### src/rtl/apb_gpio_ctrl.sv
// apb_gpio_ctrl
//   APB3 slave GPIO controller: per-pin direction, atomic set/clear of the
//   output register, synchronised inputs, per-pin rising/falling edge
//   interrupts with sticky write-1-to-clear status, optional wait states.
//
//   Bus handshake: a transfer is one setup cycle (PSEL=1, PENABLE=0) followed
//   by access cycles (PSEL=1, PENABLE=1). PREADY is high for exactly one
//   access cycle, after WAIT_STATES cycles with PREADY=0. The transfer
//   completes on the PCLK edge ending that cycle, which is also when writes
//   commit. Dropping PSEL before PREADY aborts the transfer without a commit.
//
// Ports
//   PCLK, PRESETn      clock (rising edge) / asynchronous active-low reset
//   PSEL, PENABLE      APB select / access phase
//   PWRITE             1 = write, 0 = read
//   PADDR[ADDR_W]      byte address
//   PWDATA[32]         write data
//   PRDATA[32]         read data, non-zero only in the PREADY cycle of a good read
//   PREADY, PSLVERR    transfer done / error response (only with PREADY)
//   gpio_in[N_GPIO]    asynchronous pad inputs
//   gpio_out[N_GPIO]   output values (DATA_OUT)
//   gpio_oe[N_GPIO]    output enables (DIR, 1 = drive)
//   irq                level interrupt, OR of IRQ_STATUS
//   dbg_state[2]       transfer FSM state
module apb_gpio_ctrl #(
    parameter int N_GPIO      = 32,
    parameter int ADDR_W      = 5,
    parameter int WAIT_STATES = 0
) (
    input  logic              PCLK,
    input  logic              PRESETn,
    input  logic              PSEL,
    input  logic              PENABLE,
    input  logic              PWRITE,
    input  logic [ADDR_W-1:0] PADDR,
    input  logic [31:0]       PWDATA,
    output logic [31:0]       PRDATA,
    output logic              PREADY,
    output logic              PSLVERR,
    input  logic [N_GPIO-1:0] gpio_in,
    output logic [N_GPIO-1:0] gpio_out,
    output logic [N_GPIO-1:0] gpio_oe,
    output logic              irq,
    output logic [1:0]        dbg_state
);

    // IDLE covers both the idle and the setup bus phase; seeing a setup
    // phase in IDLE arms ACCESS for the following cycle.
    localparam logic [1:0] ST_IDLE   = 2'd0;
    localparam logic [1:0] ST_ACCESS = 2'd1;

    localparam logic [2:0] REG_DATA_OUT = 3'd0;
    localparam logic [2:0] REG_DIR      = 3'd1;
    localparam logic [2:0] REG_DATA_IN  = 3'd2;
    localparam logic [2:0] REG_RISE_EN  = 3'd3;
    localparam logic [2:0] REG_FALL_EN  = 3'd4;
    localparam logic [2:0] REG_IRQ_STAT = 3'd5;
    localparam logic [2:0] REG_OUT_SET  = 3'd6;
    localparam logic [2:0] REG_OUT_CLR  = 3'd7;

    localparam logic [3:0] WS = 4'(WAIT_STATES);

    logic [1:0]        state;
    logic [3:0]        wait_cnt;
    logic              ready;
    logic [31:0]       addr_ext;
    logic [2:0]        reg_idx;
    logic              addr_err;
    logic              wr_en;
    logic [N_GPIO-1:0] wdata_n;
    logic [31:0]       unused_wdata;

    logic [N_GPIO-1:0] data_out;
    logic [N_GPIO-1:0] dir;
    logic [N_GPIO-1:0] rise_en;
    logic [N_GPIO-1:0] fall_en;
    logic [N_GPIO-1:0] irq_status;
    logic [N_GPIO-1:0] s1, s2, s3;
    logic [N_GPIO-1:0] evt;
    logic [N_GPIO-1:0] w1c_mask;
    logic [31:0]       rd_word;

    // Zero-extended address so the out-of-range test works for any ADDR_W.
    assign addr_ext     = 32'(PADDR);
    assign reg_idx      = addr_ext[4:2];
    assign addr_err     = (addr_ext[1:0] != 2'b00) || (addr_ext >= 32'h20);
    assign wdata_n      = PWDATA[N_GPIO-1:0];
    assign unused_wdata = PWDATA;

    assign ready   = (state == ST_ACCESS) && PSEL && PENABLE && (wait_cnt == WS);
    assign wr_en   = ready && PWRITE && !addr_err;

    assign PREADY  = ready;
    assign PSLVERR = ready && addr_err;
    assign PRDATA  = (ready && !PWRITE && !addr_err) ? rd_word : 32'h0;

    assign gpio_out  = data_out;
    assign gpio_oe   = dir;
    assign irq       = |irq_status;
    assign dbg_state = state;

    // Edge detect compares the synchronised value with its one-cycle history.
    assign evt      = (s2 & ~s3 & rise_en) | (~s2 & s3 & fall_en);
    assign w1c_mask = (wr_en && reg_idx == REG_IRQ_STAT) ? wdata_n : '0;

    always_comb begin
        rd_word = '0;
        case (reg_idx)
            REG_DATA_OUT: rd_word[N_GPIO-1:0] = data_out;
            REG_DIR:      rd_word[N_GPIO-1:0] = dir;
            REG_DATA_IN:  rd_word[N_GPIO-1:0] = s2;
            REG_RISE_EN:  rd_word[N_GPIO-1:0] = rise_en;
            REG_FALL_EN:  rd_word[N_GPIO-1:0] = fall_en;
            REG_IRQ_STAT: rd_word[N_GPIO-1:0] = irq_status;
            default:      rd_word = '0;
        endcase
    end

    // Transfer FSM and wait-state counter.
    always_ff @(posedge PCLK or negedge PRESETn) begin
        if (!PRESETn) begin
            state    <= ST_IDLE;
            wait_cnt <= 4'd0;
        end else begin
            case (state)
                ST_IDLE: begin
                    wait_cnt <= 4'd0;
                    if (PSEL && !PENABLE) begin
                        state <= ST_ACCESS;
                    end
                end
                ST_ACCESS: begin
                    if (!PSEL || ready) begin
                        state    <= ST_IDLE;
                        wait_cnt <= 4'd0;
                    end else begin
                        wait_cnt <= wait_cnt + 4'd1;
                    end
                end
                default: begin
                    state    <= ST_IDLE;
                    wait_cnt <= 4'd0;
                end
            endcase
        end
    end

    // Register file, input synchroniser and interrupt status.
    always_ff @(posedge PCLK or negedge PRESETn) begin
        if (!PRESETn) begin
            data_out   <= '0;
            dir        <= '0;
            rise_en    <= '0;
            fall_en    <= '0;
            irq_status <= '0;
            s1         <= '0;
            s2         <= '0;
            s3         <= '0;
        end else begin
            s1 <= gpio_in;
            s2 <= s1;
            s3 <= s2;
            // A new event wins over a simultaneous write-1-to-clear.
            irq_status <= (irq_status & ~w1c_mask) | evt;
            if (wr_en) begin
                case (reg_idx)
                    REG_DATA_OUT: data_out <= wdata_n;
                    REG_DIR:      dir      <= wdata_n;
                    REG_RISE_EN:  rise_en  <= wdata_n;
                    REG_FALL_EN:  fall_en  <= wdata_n;
                    REG_OUT_SET:  data_out <= data_out | wdata_n;
                    REG_OUT_CLR:  data_out <= data_out & ~wdata_n;
                    default: ;
                endcase
            end
        end
    end

endmodule

### config.mk
export PLATFORM = ihp-sg13g2
export DESIGN_NAME = apb_gpio_ctrl
export DESIGN_NICKNAME = d
export VERILOG_FILES = /design/src/rtl/apb_gpio_ctrl.sv
export SDC_FILE = /design/constraint.sdc
export NUM_CORES = 1
export LEC_CHECK = 0
export ABC_CLOCK_PERIOD_IN_PS = 1400
export BUFFER_PORTS_ARGS = -buffer_cell sg13g2_buf_2
export CORE_MARGIN = 20
export CORE_UTILIZATION = 52
export DETAILED_ROUTE_END_ITERATION = 8
export PLACE_DENSITY = 0.83
export SLEW_MARGIN = 30
export SYNTH_ARGS = -nofsm -noshare
export SYNTH_HDL_FRONTEND = slang
export SYNTH_SLANG_ARGS = --single-unit
### constraint.sdc
create_clock -name PCLK -period 1.4 [get_ports PCLK]
set_input_delay 0.28 -clock PCLK [delete_from_list [all_inputs] [get_ports PCLK]]
set_output_delay 0.28 -clock PCLK [all_outputs]
set_load 0.01 [all_outputs]
==> report_table.html, run 1 <==
<table>
<tr><th>Metric</th><th>Value</th></tr>
<tr><th colspan="2">Outcome</th></tr>
<tr><td>Status</td><td>finished, violations left</td></tr>
<tr><td>Violations in the final reports</td><td>negative setup slack</td></tr>
<tr><th colspan="2">Routing</th></tr>
<tr><td>WL Metal3</td><td>22,480 µm</td></tr>
<tr><td>Detailed-routed wire length on Metal4</td><td>3844 µm</td></tr>
<tr><td>Number of iterations in the first detailed-routing pass</td><td>5</td></tr>
<tr><td>DRT iter0 DRCs</td><td>783</td></tr>
<tr><td>Routed wire length</td><td>53,100 µm</td></tr>
<tr><td>Wire length on Metal2</td><td>26,710 µm</td></tr>
<tr><td>Number of remaining DRC errors</td><td>0</td></tr>
<tr><td>Total number of vias</td><td>10,212</td></tr>
<tr><td>Final antenna-violating net count</td><td>0</td></tr>
<tr><td>Wire length per cell after detailed routing</td><td>36.60 µm</td></tr>
<tr><td>Via/cell ratio</td><td>7.038</td></tr>
<tr><th colspan="2">Logic synthesis</th></tr>
<tr><td>Flip-flop and latch count after synthesis</td><td>261</td></tr>
<tr><td>Post-Syn Nets</td><td>1,176</td></tr>
<tr><td>Yosys cell types</td><td>30</td></tr>
<tr><td>Gate Count Post-Synth</td><td>1,102</td></tr>
<tr><td>YS warnings</td><td>1</td></tr>
<tr><td>Post-Synthesis Cell Area</td><td>22,080 µm²</td></tr>
<tr><td>Avg Synthesized Cell Area</td><td>20.04 µm²</td></tr>
<tr><td>Area leader, netlist</td><td>sg13g2_dfrbpq_1</td></tr>
<tr><td>Top_reg_cell synth</td><td>sg13g2_dfrbpq_1</td></tr>
<tr><td>Top post-synthesis cells by count</td><td>sg13g2_dfrbpq_1 (261), sg13g2_mux2_1 (143), sg13g2_a22oi_1 (103), sg13g2_inv_1 (91), sg13g2_buf_1 (79)</td></tr>
<tr><td>Leading post-synthesis cells by cell area</td><td>sg13g2_dfrbpq_1 (58%), sg13g2_mux2_1 (12%), sg13g2_a22oi_1 (5.1%)</td></tr>
<tr><td>Proportion of synthesized chip area in sequential cells</td><td>57.92%</td></tr>
<tr><td>Most repeated cell in the gate-level netlist after synthesis</td><td>sg13g2_dfrbpq_1</td></tr>
<tr><td>Portion of synthesized cell area occupied by the leading cell type</td><td>57.92%</td></tr>
<tr><th colspan="2">STA</th></tr>
<tr><td>Final worst hold slack</td><td>0.05821 ns</td></tr>
<tr><td>Clock period minus worst slack</td><td>1.726 ns</td></tr>
<tr><td>Layout Skew</td><td>0.006010 ns</td></tr>
<tr><td>Slew at the pin closest to its max-slew limit</td><td>0.2523 ns</td></tr>
<tr><td># setup viols final</td><td>117</td></tr>
<tr><td>RSZ-0062 raised after global routing</td><td>yes</td></tr>
<tr><td>Rel. slew slack</td><td>89.94%</td></tr>
<tr><td>Fin crit share</td><td>123.3%</td></tr>
<tr><td>Final number of hold-violating endpoints</td><td>0</td></tr>
<tr><td>Max-fanout violation count</td><td>0</td></tr>
<tr><td>Number of pins with negative max-slew slack in the final report</td><td>0</td></tr>
<tr><td>Slack of the critical path</td><td>-0.3262 ns</td></tr>
<tr><td>Total negative slack for setup checks</td><td>-13.59 ns</td></tr>
<tr><td>F_max</td><td>579.3 MHz</td></tr>
<tr><th colspan="2">Floorplan</th></tr>
<tr><td>Die area</td><td>60,550 µm²</td></tr>
<tr><td># IOs</td><td>175</td></tr>
<tr><td>Chip Height</td><td>246.1 µm</td></tr>
<tr><td>Site row count</td><td>53</td></tr>
<tr><td>Initial core utilization</td><td>53.65%</td></tr>
<tr><td>Chip Width</td><td>246.1 µm</td></tr>
<tr><td>Tap cells</td><td>0</td></tr>
<tr><td>Core ar.</td><td>41,160 µm²</td></tr>
<tr><th colspan="2">CTS</th></tr>
<tr><td># hold bufs at CTS</td><td>0</td></tr>
<tr><td>Clock transition at the register clock pins on the worst setup and hold paths after CTS</td><td>0.03 ns</td></tr>
<tr><td>Number of CTS-inserted buffers</td><td>42</td></tr>
<tr><td>Clk buf depth</td><td>3</td></tr>
<tr><td>CTS sink count</td><td>261</td></tr>
<tr><td>Clock insertion delay at the later pin of the skew report</td><td>0.31 ns</td></tr>
<tr><td>Number of H-tree branching levels</td><td>3</td></tr>
<tr><td>CTS tree</td><td>built</td></tr>
<tr><td>Root buffer selected by CTS</td><td>sg13g2_buf_8</td></tr>
<tr><th colspan="2">Worst setup path</th></tr>
<tr><td>Crit. Startpoint</td><td>wait_cnt[0]$_DFF_PN0_</td></tr>
<tr><td>Type of element launching the critical path</td><td>flop</td></tr>
<tr><td>Cell with the largest stage delay on the worst path</td><td>sg13g2_or3_1</td></tr>
<tr><td>Crit path arrival time</td><td>1.45 ns</td></tr>
<tr><td>Critical Path End Type</td><td>primary output</td></tr>
<tr><td>Launch point of the worst reg-to-reg path</td><td>wait_cnt[0]$_DFF_PN0_</td></tr>
<tr><td>Cell-by-cell listing of the critical path</td><td>nand3b_1 -&gt; or3_1 -&gt; inv_2 -&gt; nand3_1 -&gt; buf_8 -&gt; buf_16 -&gt; a21oi_2 -&gt; buf_2</td></tr>
<tr><td>Endpoint required time on the critical path</td><td>1.12 ns</td></tr>
<tr><td>Category of the critical setup timing path</td><td>reg2out</td></tr>
<tr><td>Max stage delay on crit path</td><td>0.20 ns</td></tr>
<tr><td>Peak fanout along the critical path</td><td>7</td></tr>
<tr><th colspan="2">Power</th></tr>
<tr><td>Post-route total power</td><td>18.33 mW</td></tr>
<tr><td>Pwr dens</td><td>650.3 nW/µm²</td></tr>
<tr><td>Switch Pwr</td><td>3.006 mW</td></tr>
<tr><td>Clock group share of total power</td><td>37.7%</td></tr>
<tr><td>Int Pwr</td><td>15.32 mW</td></tr>
<tr><td>Lkg Pwr</td><td>1078 nW</td></tr>
<tr><td>Share of total power in sequential cells</td><td>56.2%</td></tr>
<tr><td>Maximum vdd drop</td><td>0.01140 V</td></tr>
<tr><td>Portion of total power attributed to combinational logic</td><td>6.1%</td></tr>
<tr><td>Switching power share of the total</td><td>16.40%</td></tr>
<tr><th colspan="2">Final layout</th></tr>
<tr><td>N_diodes</td><td>0</td></tr>
<tr><td>Final core occ</td><td>68.47%</td></tr>
<tr><td>Syn-to-layout area delta</td><td>27.64%</td></tr>
<tr><td>Fraction of final layout cells sized beyond drive strength 1</td><td>26.60%</td></tr>
<tr><td>Number of nets in the finished design</td><td>1,519</td></tr>
<tr><th colspan="2">Placement</th></tr>
<tr><td>Number of buffers inserted by port buffering</td><td>173</td></tr>
<tr><td>Estimated wirelength of the detail-placed design</td><td>39,420 µm</td></tr>
<tr><td>Weighted congestion at the end of routability-driven global placement</td><td>0.5633</td></tr>
<tr><th colspan="2">Global route</th></tr>
<tr><td>Via count of the first global-routing pass</td><td>10,125</td></tr>
<tr><td>Largest net degree at the start of global routing</td><td>9</td></tr>
<tr><td>GRT Total Usage</td><td>11.21%</td></tr>
<tr><td>Wire length of the first global-routing pass</td><td>78,310 µm</td></tr>
<tr><td>Number of antenna violations at the first check in global routing</td><td>0</td></tr>
<tr><td>Total grt overflow</td><td>0</td></tr>
<tr><th colspan="2">Hold path</th></tr>
<tr><td>Origin of the worst min-delay path</td><td>gpio_in[4]</td></tr>
<tr><td>Class of the tightest hold or removal check</td><td>in2reg</td></tr>
<tr><th colspan="2">Job</th></tr>
<tr><td>Number of max-cap violations</td><td>0</td></tr>
</table>
placed cells by master, fill, tap and decap left out, drive strengths merged:
master / n
buf: 452
dfrbpq: 261
mux2: 143
a22oi: 103
inv: 92
nor2b: 69
nor4: 65
o21ai: 64
nor2: 44
nand4: 34
nand2: 28
or2: 27
a21oi: 23
mux4: 17
nand2b: 10
or4: 3
nand3: 3
and2: 3
and3: 3
xor2: 2
nand3b: 1
or3: 1
xnor2: 1
a21o: 1
tielo: 1
sequential cells by signal, summed over array words and instances (netlist names):
register / cells
irq_status: 32
s1: 32
dbg_state: 1
rise_en: 32
gpio_out: 32
wait_cnt: 4
s2: 32
gpio_oe: 32
fall_en: 32
s3: 32
worst max-delay path, delay by kind of cell (launching register included):
| kind | cells | cell delay, ns |
|---|---|---|
| simple gates | 3 | 0.48 |
| buf+inv | 4 | 0.41 |
| flops | 1 | 0.17 |
| compound gates | 1 | 0.07 |
cell type report:
cell class                 count  area, µm²
sequential                   261      12790
clock buffer                  50       2050
fill                        1672      12980
inverter                      92      502.6
multi-input combinational    645       8216
tie                            1      7.258
timing repair buffer         402       4614
metrics by stage:
stage / area [µm²] / cells / setup WS (ns)
final: 28180 / 1451 / -0.3262
after floorplan: 22100 / 1102 / -0.05128
after CTS: 27660 / 1440 / -0.2963
after global placement: 25260 / 1382 / -0.1828
after detailed placement: 25270 / 1383 / -0.2357
after global routing: 28180 / 1451 / -0.4525
metal layers:
metal,vias up,track usage (%),share of wire (%)
Metal2,4810,28.48,50
Metal1,4837,-,-
Metal5,-,0,0.12
Metal3,544,16.89,42
Metal4,21,0.8036,7.2
what timing repair did:
item | 4_1_cts | 5_1_grt
pin swaps | 13 | 4
gates resized for setup | 52 | 47
setup endpoints to repair | 51 | 171
setup buffers | 8 | 11
power by group through the flow:
stage,Combinational [mW],Sequential [mW],Clock (mW)
6_report,1.12,10.3,6.91
5_1_grt,1.19,10.3,7.20
4_1_cts,1.09,10.3,6.93
3_5_place_dp,1.06,10.4,0
3_3_place_gp,1.03,10.3,0
2_1_floorplan,0.509,10.3,0
cells by family after synthesis:
| group | synth area share (%) |
|---|---|
| other cells | 0.03288 |
| mux | 14.69 |
| compound gates | 8.695 |
| xor+xnor | 0.1973 |
| simple gates | 12.39 |
| buf+inv | 6.082 |
| flops | 57.92 |
final timing paths:
check | to | cells after the start | slack, ns
min in group asynchronous | s1[5]$_DFF_PN0_ | 1 | 0.23
max reg2reg | fall_en[12]$_DFFE_PN0P_ | 9 | -0.10
min reg2reg | s2[13]$_DFF_PN0_ | 0 | 0.19
max | PRDATA[3] | 8 | -0.33
max in group asynchronous | irq_status[9]$_DFF_PN0_ | 4 | 0.57
min | s1[4]$_DFF_PN0_ | 1 | 0.06
Power figures use the tool's default switching activity.
==> run 2: changes to the inputs <==
--- a/config.mk
+++ b/config.mk
@@ -13,2 +13,4 @@
 export PLACE_DENSITY = 0.83
+export RECOVER_POWER = 25
+export REMOVE_ABC_BUFFERS = 1
 export SLEW_MARGIN = 30
--- a/constraint.sdc
+++ b/constraint.sdc
@@ -3,2 +3,2 @@
 set_output_delay 0.28 -clock PCLK [all_outputs]
-set_load 0.01 [all_outputs]
+set_load 0.1 [all_outputs]
==> run 2 against run 1 <==
The flow still finishes with violations (negative setup slack). Count of clock-buffer cells in the layout unchanged. Register-to-register slack got worse by 0.05 ns. Sequential power about the same. Final area up 5.2%. Wire length grew 8.1%. Core utilization increased by 3.6 points. Critical path type unchanged. Sequential share of layout area decreased by 2.2 points. First-iteration DRC count is 18% higher. Non-clock buffer count up 19.
==> report_table.html, run 2 (synthesis results as in run 1) <==
<table>
<tr><th>Metric</th><th>Value</th></tr>
<tr><th colspan="2">Outcome</th></tr>
<tr><td>Status</td><td>finished, violations left</td></tr>
<tr><td>Violations in the final reports</td><td>negative setup slack</td></tr>
<tr><th colspan="2">STA</th></tr>
<tr><td>Final number of hold-violating endpoints</td><td>0</td></tr>
<tr><td>Max-fanout violation count</td><td>0</td></tr>
<tr><td># setup viols final</td><td>136</td></tr>
<tr><td>Slack of the critical path</td><td>-0.3791 ns</td></tr>
<tr><td>RSZ-0062 raised after global routing</td><td>yes</td></tr>
<tr><td>Rel. slew slack</td><td>88.94%</td></tr>
<tr><td>Clock period minus worst slack</td><td>1.779 ns</td></tr>
<tr><td>Layout Skew</td><td>0.009865 ns</td></tr>
<tr><td>Number of pins with negative max-slew slack in the final report</td><td>0</td></tr>
<tr><td>Fin crit share</td><td>127.1%</td></tr>
<tr><td>F_max</td><td>562.1 MHz</td></tr>
<tr><td>Slew at the pin closest to its max-slew limit</td><td>0.2772 ns</td></tr>
<tr><th colspan="2">Power</th></tr>
<tr><td>Portion of total power attributed to combinational logic</td><td>7.6%</td></tr>
<tr><td>Maximum vdd drop</td><td>0.006694 V</td></tr>
<tr><td>Post-route total power</td><td>18.65 mW</td></tr>
<tr><td>Switching power share of the total</td><td>17.87%</td></tr>
<tr><td>Lkg Pwr</td><td>1047 nW</td></tr>
<tr><td>Int Pwr</td><td>15.32 mW</td></tr>
<tr><td>Pwr dens</td><td>629.2 nW/µm²</td></tr>
<tr><td>Switch Pwr</td><td>3.334 mW</td></tr>
<tr><td>Share of total power in sequential cells</td><td>55.2%</td></tr>
<tr><td>Clock group share of total power</td><td>37.2%</td></tr>
<tr><th colspan="2">Global route</th></tr>
<tr><td>Number of antenna violations at the first check in global routing</td><td>0</td></tr>
<tr><td>GRT Total Usage</td><td>11.84%</td></tr>
<tr><td>Total grt overflow</td><td>0</td></tr>
<tr><td>Via count of the first global-routing pass</td><td>10,332</td></tr>
<tr><td>Largest net degree at the start of global routing</td><td>9</td></tr>
<tr><td>Wire length of the first global-routing pass</td><td>82,430 µm</td></tr>
<tr><th colspan="2">Routing</th></tr>
<tr><td>Total number of vias</td><td>10,656</td></tr>
<tr><td>Number of remaining DRC errors</td><td>0</td></tr>
<tr><td>Via/cell ratio</td><td>7.249</td></tr>
<tr><td>Final antenna-violating net count</td><td>0</td></tr>
<tr><td>Number of iterations in the first detailed-routing pass</td><td>5</td></tr>
<tr><td>Routed wire length</td><td>57,400 µm</td></tr>
<tr><td>DRT iter0 DRCs</td><td>921</td></tr>
<tr><td>Wire length per cell after detailed routing</td><td>39.05 µm</td></tr>
<tr><th colspan="2">CTS</th></tr>
<tr><td>Root buffer selected by CTS</td><td>sg13g2_buf_8</td></tr>
<tr><td>CTS sink count</td><td>261</td></tr>
<tr><td>CTS tree</td><td>built</td></tr>
<tr><td># hold bufs at CTS</td><td>0</td></tr>
<tr><td>Number of H-tree branching levels</td><td>3</td></tr>
<tr><td>Clk buf depth</td><td>3</td></tr>
<tr><td>Clock transition at the register clock pins on the worst setup and hold paths after CTS</td><td>0.03 ns</td></tr>
<tr><td>Number of CTS-inserted buffers</td><td>42</td></tr>
<tr><td>Clock insertion delay at the later pin of the skew report</td><td>0.30 ns</td></tr>
<tr><th colspan="2">Hold path</th></tr>
<tr><td>Number of stages on the worst hold path</td><td>1</td></tr>
<tr><td>Class of the tightest hold or removal check</td><td>in2reg</td></tr>
<tr><th colspan="2">Placement</th></tr>
<tr><td>Area after detailed placement</td><td>26,600 µm²</td></tr>
<tr><td>Estimated wirelength of the detail-placed design</td><td>40,690 µm</td></tr>
<tr><td>Setup WS pre-CTS</td><td>-0.2562 ns</td></tr>
<tr><td>Weighted congestion at the end of routability-driven global placement</td><td>0.5653</td></tr>
<tr><td>Placed Cells</td><td>1,394</td></tr>
<tr><td>Number of buffers inserted by port buffering</td><td>173</td></tr>
<tr><th colspan="2">Floorplan</th></tr>
<tr><td>Initial core utilization</td><td>53.65%</td></tr>
<tr><td>Site row count</td><td>53</td></tr>
<tr><td>Chip Height</td><td>246.1 µm</td></tr>
<tr><td>Tap cells</td><td>0</td></tr>
<tr><td># IOs</td><td>175</td></tr>
<tr><td>Core ar.</td><td>41,160 µm²</td></tr>
<tr><td>Die area</td><td>60,550 µm²</td></tr>
<tr><td>Chip Width</td><td>246.1 µm</td></tr>
<tr><th colspan="2">Worst setup path</th></tr>
<tr><td>Crit path arrival time</td><td>1.50 ns</td></tr>
<tr><td>Type of element launching the critical path</td><td>flop</td></tr>
<tr><td>Endpoint required time on the critical path</td><td>1.12 ns</td></tr>
<tr><td>Peak fanout along the critical path</td><td>7</td></tr>
<tr><td>Critical Path End Type</td><td>primary output</td></tr>
<tr><td>Reg2reg path depth</td><td>9</td></tr>
<tr><td>Category of the critical setup timing path</td><td>reg2out</td></tr>
<tr><th colspan="2">Final layout</th></tr>
<tr><td>Final core occ</td><td>72.02%</td></tr>
<tr><td>N_diodes</td><td>0</td></tr>
<tr><td>Most common cell after layout, fill and taps aside</td><td>sg13g2_dfrbpq_1</td></tr>
<tr><td>Fraction of final layout cells sized beyond drive strength 1</td><td>26.73%</td></tr>
<tr><td>Number of inserted filler cells in the final layout</td><td>1,502</td></tr>
<tr><td>Leading cell types in the layout, fill and taps excluded</td><td>sg13g2_dfrbpq_1 (256), sg13g2_buf_2 (180), sg13g2_mux2_1 (143)</td></tr>
<tr><td>Non-filler cells in the finished layout</td><td>1,470</td></tr>
<tr><td>Syn-to-layout area delta</td><td>34.26%</td></tr>
<tr><td>Number of nets in the finished design</td><td>1,538</td></tr>
<tr><td>Total area of multi-input combinational cells</td><td>8346 µm²</td></tr>
<tr><td>Reg area</td><td>12,800 µm²</td></tr>
<tr><td>Post-Layout Inst Area</td><td>29,640 µm²</td></tr>
<tr><th colspan="2">Job</th></tr>
<tr><td>Number of max-cap violations</td><td>0</td></tr>
</table>
## run 2: metal layers
layer	global-route usage (%)	wire [µm]	vias to the layer above	part of all wire [%]
Metal5	0	59	-	0.10
Metal4	0.7677	5010	12	8.7
Metal3	17.30	23570	709	41
Metal2	30.86	28770	5054	50
Metal1	-	-	4881	-
## run 2: cell type report
cell class,instances,area share [%]
tie,1,0.02448
multi-input combinational,645,28.16
sequential,261,43.16
clock buffer,50,6.916
inverter,92,1.695
timing repair buffer,421,20.05
## run 2: worst paths after layout
path,startpoint,end,slack [ns]
setup / recovery,wait_cnt[0]$_DFF_PN0_,PRDATA[31],-0.38
hold / removal,gpio_in[29],s1[29]$_DFF_PN0_,0.07
setup reg to reg,wait_cnt[0]$_DFF_PN0_,rise_en[17]$_DFFE_PN0P_,-0.15
hold reg to reg,s1[30]$_DFF_PN0_,s2[30]$_DFF_PN0_,0.19
max in group asynchronous,PRESETn,s2[16]$_DFF_PN0_,0.37
min in group asynchronous,PRESETn,gpio_oe[4]$_DFFE_PN0P_,0.47
## run 2: through the flow
stage          TNS (ns)  hold WS [ns]
6_report         -21.79       0.06513
5_1_grt          -34.49       0.02883
4_1_cts          -9.340       0.03994
3_5_place_dp     -26.32        0.1842
3_3_place_gp     -23.29        0.1840
2_1_floorplan   -176.17        0.1836
## run 2: power by group through the flow
stage	clock network, mW	registers (mW)	logic (mW)
6_report	6.94	10.3	1.41
4_1_cts	6.91	10.3	1.37
3_5_place_dp	0	10.4	1.34
2_1_floorplan	0	10.6	0.419
5_1_grt	7.17	10.3	1.48
3_3_place_gp	0	10.3	1.30
## run 2: critical path, stage by stage, from the launching register on
cell,delay [ns]
sg13g2_dfrbpq_1,0.18
sg13g2_nand3b_1,0.14
sg13g2_or3_1,0.20
sg13g2_inv_2,0.04
sg13g2_nand3_1,0.12
sg13g2_buf_8,0.12
sg13g2_buf_16,0.08
sg13g2_buf_8,0.09
sg13g2_a21oi_2,0.11
sg13g2_buf_16,0.12
## run 2: repair_timing
item	CTS	global route
setup buffers	27	17
pin swaps	24	10
gates resized for setup	63	56
setup endpoints to repair	90	171
==> run 3: changes to the inputs <==
==> constraint.sdc (replaced) <==
create_clock -name PCLK -period 1.4 [get_ports PCLK]
set_input_delay 0.14 -clock PCLK [delete_from_list [all_inputs] [get_ports PCLK]]
set_output_delay 0.14 -clock PCLK [all_outputs]
set_load 0.1 [all_outputs]
==> run 3 against run 2 <==
The flow still finishes with violations (negative setup slack). Maximum frequency up 8.6%. Sequential share of layout area is 0.58 points lower. Highest routed layer unchanged. Final cell count down 0.14%. Clock skew about the same. Power grew 0.15%. Critical path depth increased by 1. Critical path type unchanged. Via count shrank 0.11%. Wire length decreased by 0.54%.
==> report_table.html, run 3 (synthesis results as in run 1) <==
<table>
<tr><th>Metric</th><th>Value</th></tr>
<tr><th colspan="2">Routing</th></tr>
<tr><td>Total number of vias</td><td>10,644</td></tr>
<tr><td>Wire length per cell after detailed routing</td><td>38.89 µm</td></tr>
<tr><td>Number of remaining DRC errors</td><td>0</td></tr>
<tr><td>Via/cell ratio</td><td>7.251</td></tr>
<tr><td>DRT iter0 DRCs</td><td>723</td></tr>
<tr><td>Number of iterations in the first detailed-routing pass</td><td>5</td></tr>
<tr><td>Routed wire length</td><td>57,090 µm</td></tr>
<tr><td>Final antenna-violating net count</td><td>0</td></tr>
<tr><th colspan="2">Power</th></tr>
<tr><td>Pwr dens</td><td>621.6 nW/µm²</td></tr>
<tr><td>Post-route total power</td><td>18.68 mW</td></tr>
<tr><td>Maximum vdd drop</td><td>0.008784 V</td></tr>
<tr><td>Lkg Pwr</td><td>1030 nW</td></tr>
<tr><th colspan="2">CTS</th></tr>
<tr><td>Number of CTS-inserted buffers</td><td>42</td></tr>
<tr><td>Clock transition at the register clock pins on the worst setup and hold paths after CTS</td><td>0.03 ns</td></tr>
<tr><td>Root buffer selected by CTS</td><td>sg13g2_buf_8</td></tr>
<tr><td>Number of H-tree branching levels</td><td>3</td></tr>
<tr><td>Clk buf depth</td><td>3</td></tr>
<tr><td>CTS tree</td><td>built</td></tr>
<tr><td>CTS sink count</td><td>261</td></tr>
<tr><td>Clock insertion delay at the later pin of the skew report</td><td>0.31 ns</td></tr>
<tr><th colspan="2">Worst setup path</th></tr>
<tr><td>Crit path arrival time</td><td>1.50 ns</td></tr>
<tr><td>Most common cell type on the critical path</td><td>sg13g2_buf_16</td></tr>
<tr><td>Peak fanout along the critical path</td><td>8</td></tr>
<tr><td>Cell with the largest stage delay on the worst path</td><td>sg13g2_or3_1</td></tr>
<tr><td>Critical Path End Type</td><td>primary output</td></tr>
<tr><td>Cell type group with the largest total delay on the critical path</td><td>buffers and inverters</td></tr>
<tr><td>Type of element launching the critical path</td><td>flop</td></tr>
<tr><td>Max stage delay on crit path</td><td>0.20 ns</td></tr>
<tr><td>Cell-by-cell listing of the critical path</td><td>nand3b_1 -&gt; or3_1 -&gt; inv_2 -&gt; nand3_1 -&gt; buf_2 -&gt; buf_16 -&gt; buf_1 -&gt; a21oi_2 -&gt; buf_8 -&gt; buf_16</td></tr>
<tr><td>WP buf/inv</td><td>6</td></tr>
<tr><td>Category of the critical setup timing path</td><td>reg2out</td></tr>
<tr><td>Endpoint required time on the critical path</td><td>1.26 ns</td></tr>
<tr><th colspan="2">Floorplan</th></tr>
<tr><td>Initial core utilization</td><td>53.65%</td></tr>
<tr><td>Core ar.</td><td>41,160 µm²</td></tr>
<tr><td>Die area</td><td>60,550 µm²</td></tr>
<tr><td>Site row count</td><td>53</td></tr>
<tr><td>Chip Height</td><td>246.1 µm</td></tr>
<tr><td>Tap cells</td><td>0</td></tr>
<tr><td># IOs</td><td>175</td></tr>
<tr><td>Chip Width</td><td>246.1 µm</td></tr>
<tr><th colspan="2">Outcome</th></tr>
<tr><td>Status</td><td>finished, violations left</td></tr>
<tr><td>Violations in the final reports</td><td>negative setup slack</td></tr>
<tr><th colspan="2">STA</th></tr>
<tr><td>Slew at the pin closest to its max-slew limit</td><td>0.3073 ns</td></tr>
<tr><td>Total negative slack for setup checks</td><td>-17.61 ns</td></tr>
<tr><td>Layout Skew</td><td>0.01010 ns</td></tr>
<tr><td>Slack of the critical path</td><td>-0.2381 ns</td></tr>
<tr><td>Fin crit share</td><td>117.0%</td></tr>
<tr><td>Rel. slew slack</td><td>87.74%</td></tr>
<tr><td>Final number of hold-violating endpoints</td><td>0</td></tr>
<tr><td>Max-fanout violation count</td><td>0</td></tr>
<tr><td>Number of pins with negative max-slew slack in the final report</td><td>0</td></tr>
<tr><td>F_max</td><td>610.5 MHz</td></tr>
<tr><td>RSZ-0062 raised after global routing</td><td>yes</td></tr>
<tr><td>Clock period minus worst slack</td><td>1.638 ns</td></tr>
<tr><td># setup viols final</td><td>156</td></tr>
<tr><td>Final worst hold slack</td><td>0.06614 ns</td></tr>
<tr><th colspan="2">Final layout</th></tr>
<tr><td>Number of nets in the finished design</td><td>1,536</td></tr>
<tr><td>Most common cell after layout, fill and taps aside</td><td>sg13g2_dfrbpq_1</td></tr>
<tr><td>Non-filler cells in the finished layout</td><td>1,468</td></tr>
<tr><td>Syn-to-layout area delta</td><td>36.11%</td></tr>
<tr><td>N_diodes</td><td>0</td></tr>
<tr><td>Fraction of final layout cells sized beyond drive strength 1</td><td>25.82%</td></tr>
<tr><td>Leading cell types in the layout, fill and taps excluded</td><td>sg13g2_dfrbpq_1 (255), sg13g2_buf_2 (166), sg13g2_mux2_1 (143)</td></tr>
<tr><td>Final core occ</td><td>73.02%</td></tr>
<tr><th colspan="2">Global route</th></tr>
<tr><td>Number of antenna violations at the first check in global routing</td><td>0</td></tr>
<tr><td>Wire length of the first global-routing pass</td><td>80,060 µm</td></tr>
<tr><td>Via count of the first global-routing pass</td><td>10,214</td></tr>
<tr><td>GRT Total Usage</td><td>11.45%</td></tr>
<tr><td>Total grt overflow</td><td>0</td></tr>
<tr><td>Largest net degree at the start of global routing</td><td>9</td></tr>
<tr><th colspan="2">Placement</th></tr>
<tr><td>Placed Cells</td><td>1,367</td></tr>
<tr><td>Weighted congestion at the end of routability-driven global placement</td><td>0.5661</td></tr>
<tr><td>Number of buffers inserted by port buffering</td><td>173</td></tr>
<tr><td>Estimated wirelength of the detail-placed design</td><td>38,950 µm</td></tr>
<tr><th colspan="2">Job</th></tr>
<tr><td>Number of max-cap violations</td><td>0</td></tr>
<tr><th colspan="2">Hold path</th></tr>
<tr><td>Class of the tightest hold or removal check</td><td>in2reg</td></tr>
</table>
==> run 3: changes by cell type in the layout (fill, tap and decap cells not counted) <==
| cell | before | now |
|---|---|---|
| sg13g2_nor4_1 | 40 | 29 |
| sg13g2_dlygate4sd3_1 | 0 | 32 |
| sg13g2_buf_8 | 49 | 39 |
| sg13g2_buf_16 | 88 | 95 |
| sg13g2_buf_1 | 141 | 134 |
| sg13g2_dfrbpq_2 | 5 | 6 |
| sg13g2_a21oi_1 | 9 | 8 |
| sg13g2_buf_2 | 180 | 166 |
| sg13g2_a21oi_2 | 14 | 15 |
| sg13g2_dfrbpq_1 | 256 | 255 |
| sg13g2_buf_4 | 13 | 3 |
| sg13g2_nor4_2 | 25 | 36 |
==> run 3: power by group <==
part	internal, mW	switching [mW]
clock network	4.66	2.29
registers	10.1	0.150
logic	0.530	0.901
==> run 3: path summary, 6_finish.rpt <==
path | startpoint | to | slack [ns] | cells after the start
min in group asynchronous | PRESETn | fall_en[4]$_DFFE_PN0P_ | 0.30 | 2
max in group asynchronous | PRESETn | rise_en[30]$_DFFE_PN0P_ | 0.41 | 4
worst max-delay path | wait_cnt[0]$_DFF_PN0_ | PRDATA[27] | -0.24 | 10
worst max register to register | wait_cnt[0]$_DFF_PN0_ | rise_en[22]$_DFFE_PN0P_ | -0.17 | 9
worst min-delay path | PWDATA[30] | gpio_oe[30]$_DFFE_PN0P_ | 0.07 | 2
worst min register to register | s1[2]$_DFF_PN0_ | s2[2]$_DFF_PN0_ | 0.19 | 0
==> run 3: final cells by class <==
type                    instances  area (µm²)
tie cells                       1       7.258
repair buffers                419        6223
inverters                      92       502.6
fillers                      1475       11110
flip-flops and latches        261       12800
multi-input cells             645        8471
clock buffers                  50        2050
==> run 3: stage by stage <==
step / instance area, µm² / setup WS (ns)
finish: 30050 / -0.2381
global route: 30050 / -0.3641
CTS: 29030 / -0.1945
detailed placement: 25840 / -0.04712
global placement: 25840 / -0.03356
floorplan: 21240 / -1.882
==> run 3: what timing repair did <==
| item | 4_1_cts | 5_1_grt |
|---|---|---|
| setup buffers | 30 | 17 |
| pin swaps | 23 | 17 |
| hold buffers | 32 | 0 |
| hold endpoints to repair | 32 | 0 |
| endpoints found under the setup margin | 48 | 172 |
| gates resized for setup | 77 | 97 |
==> run 3: per-layer routing <==
metal   vias to the layer above  wire, µm  share of wire, %  global-route usage, %
Metal1                     4866         -                 -                      -
Metal2                     5030     28530                50                  29.40
Metal3                      735     23370                41                  17.13
Metal4                       13      5132               9.0                 0.6385
Metal5                        -        63              0.11                      0
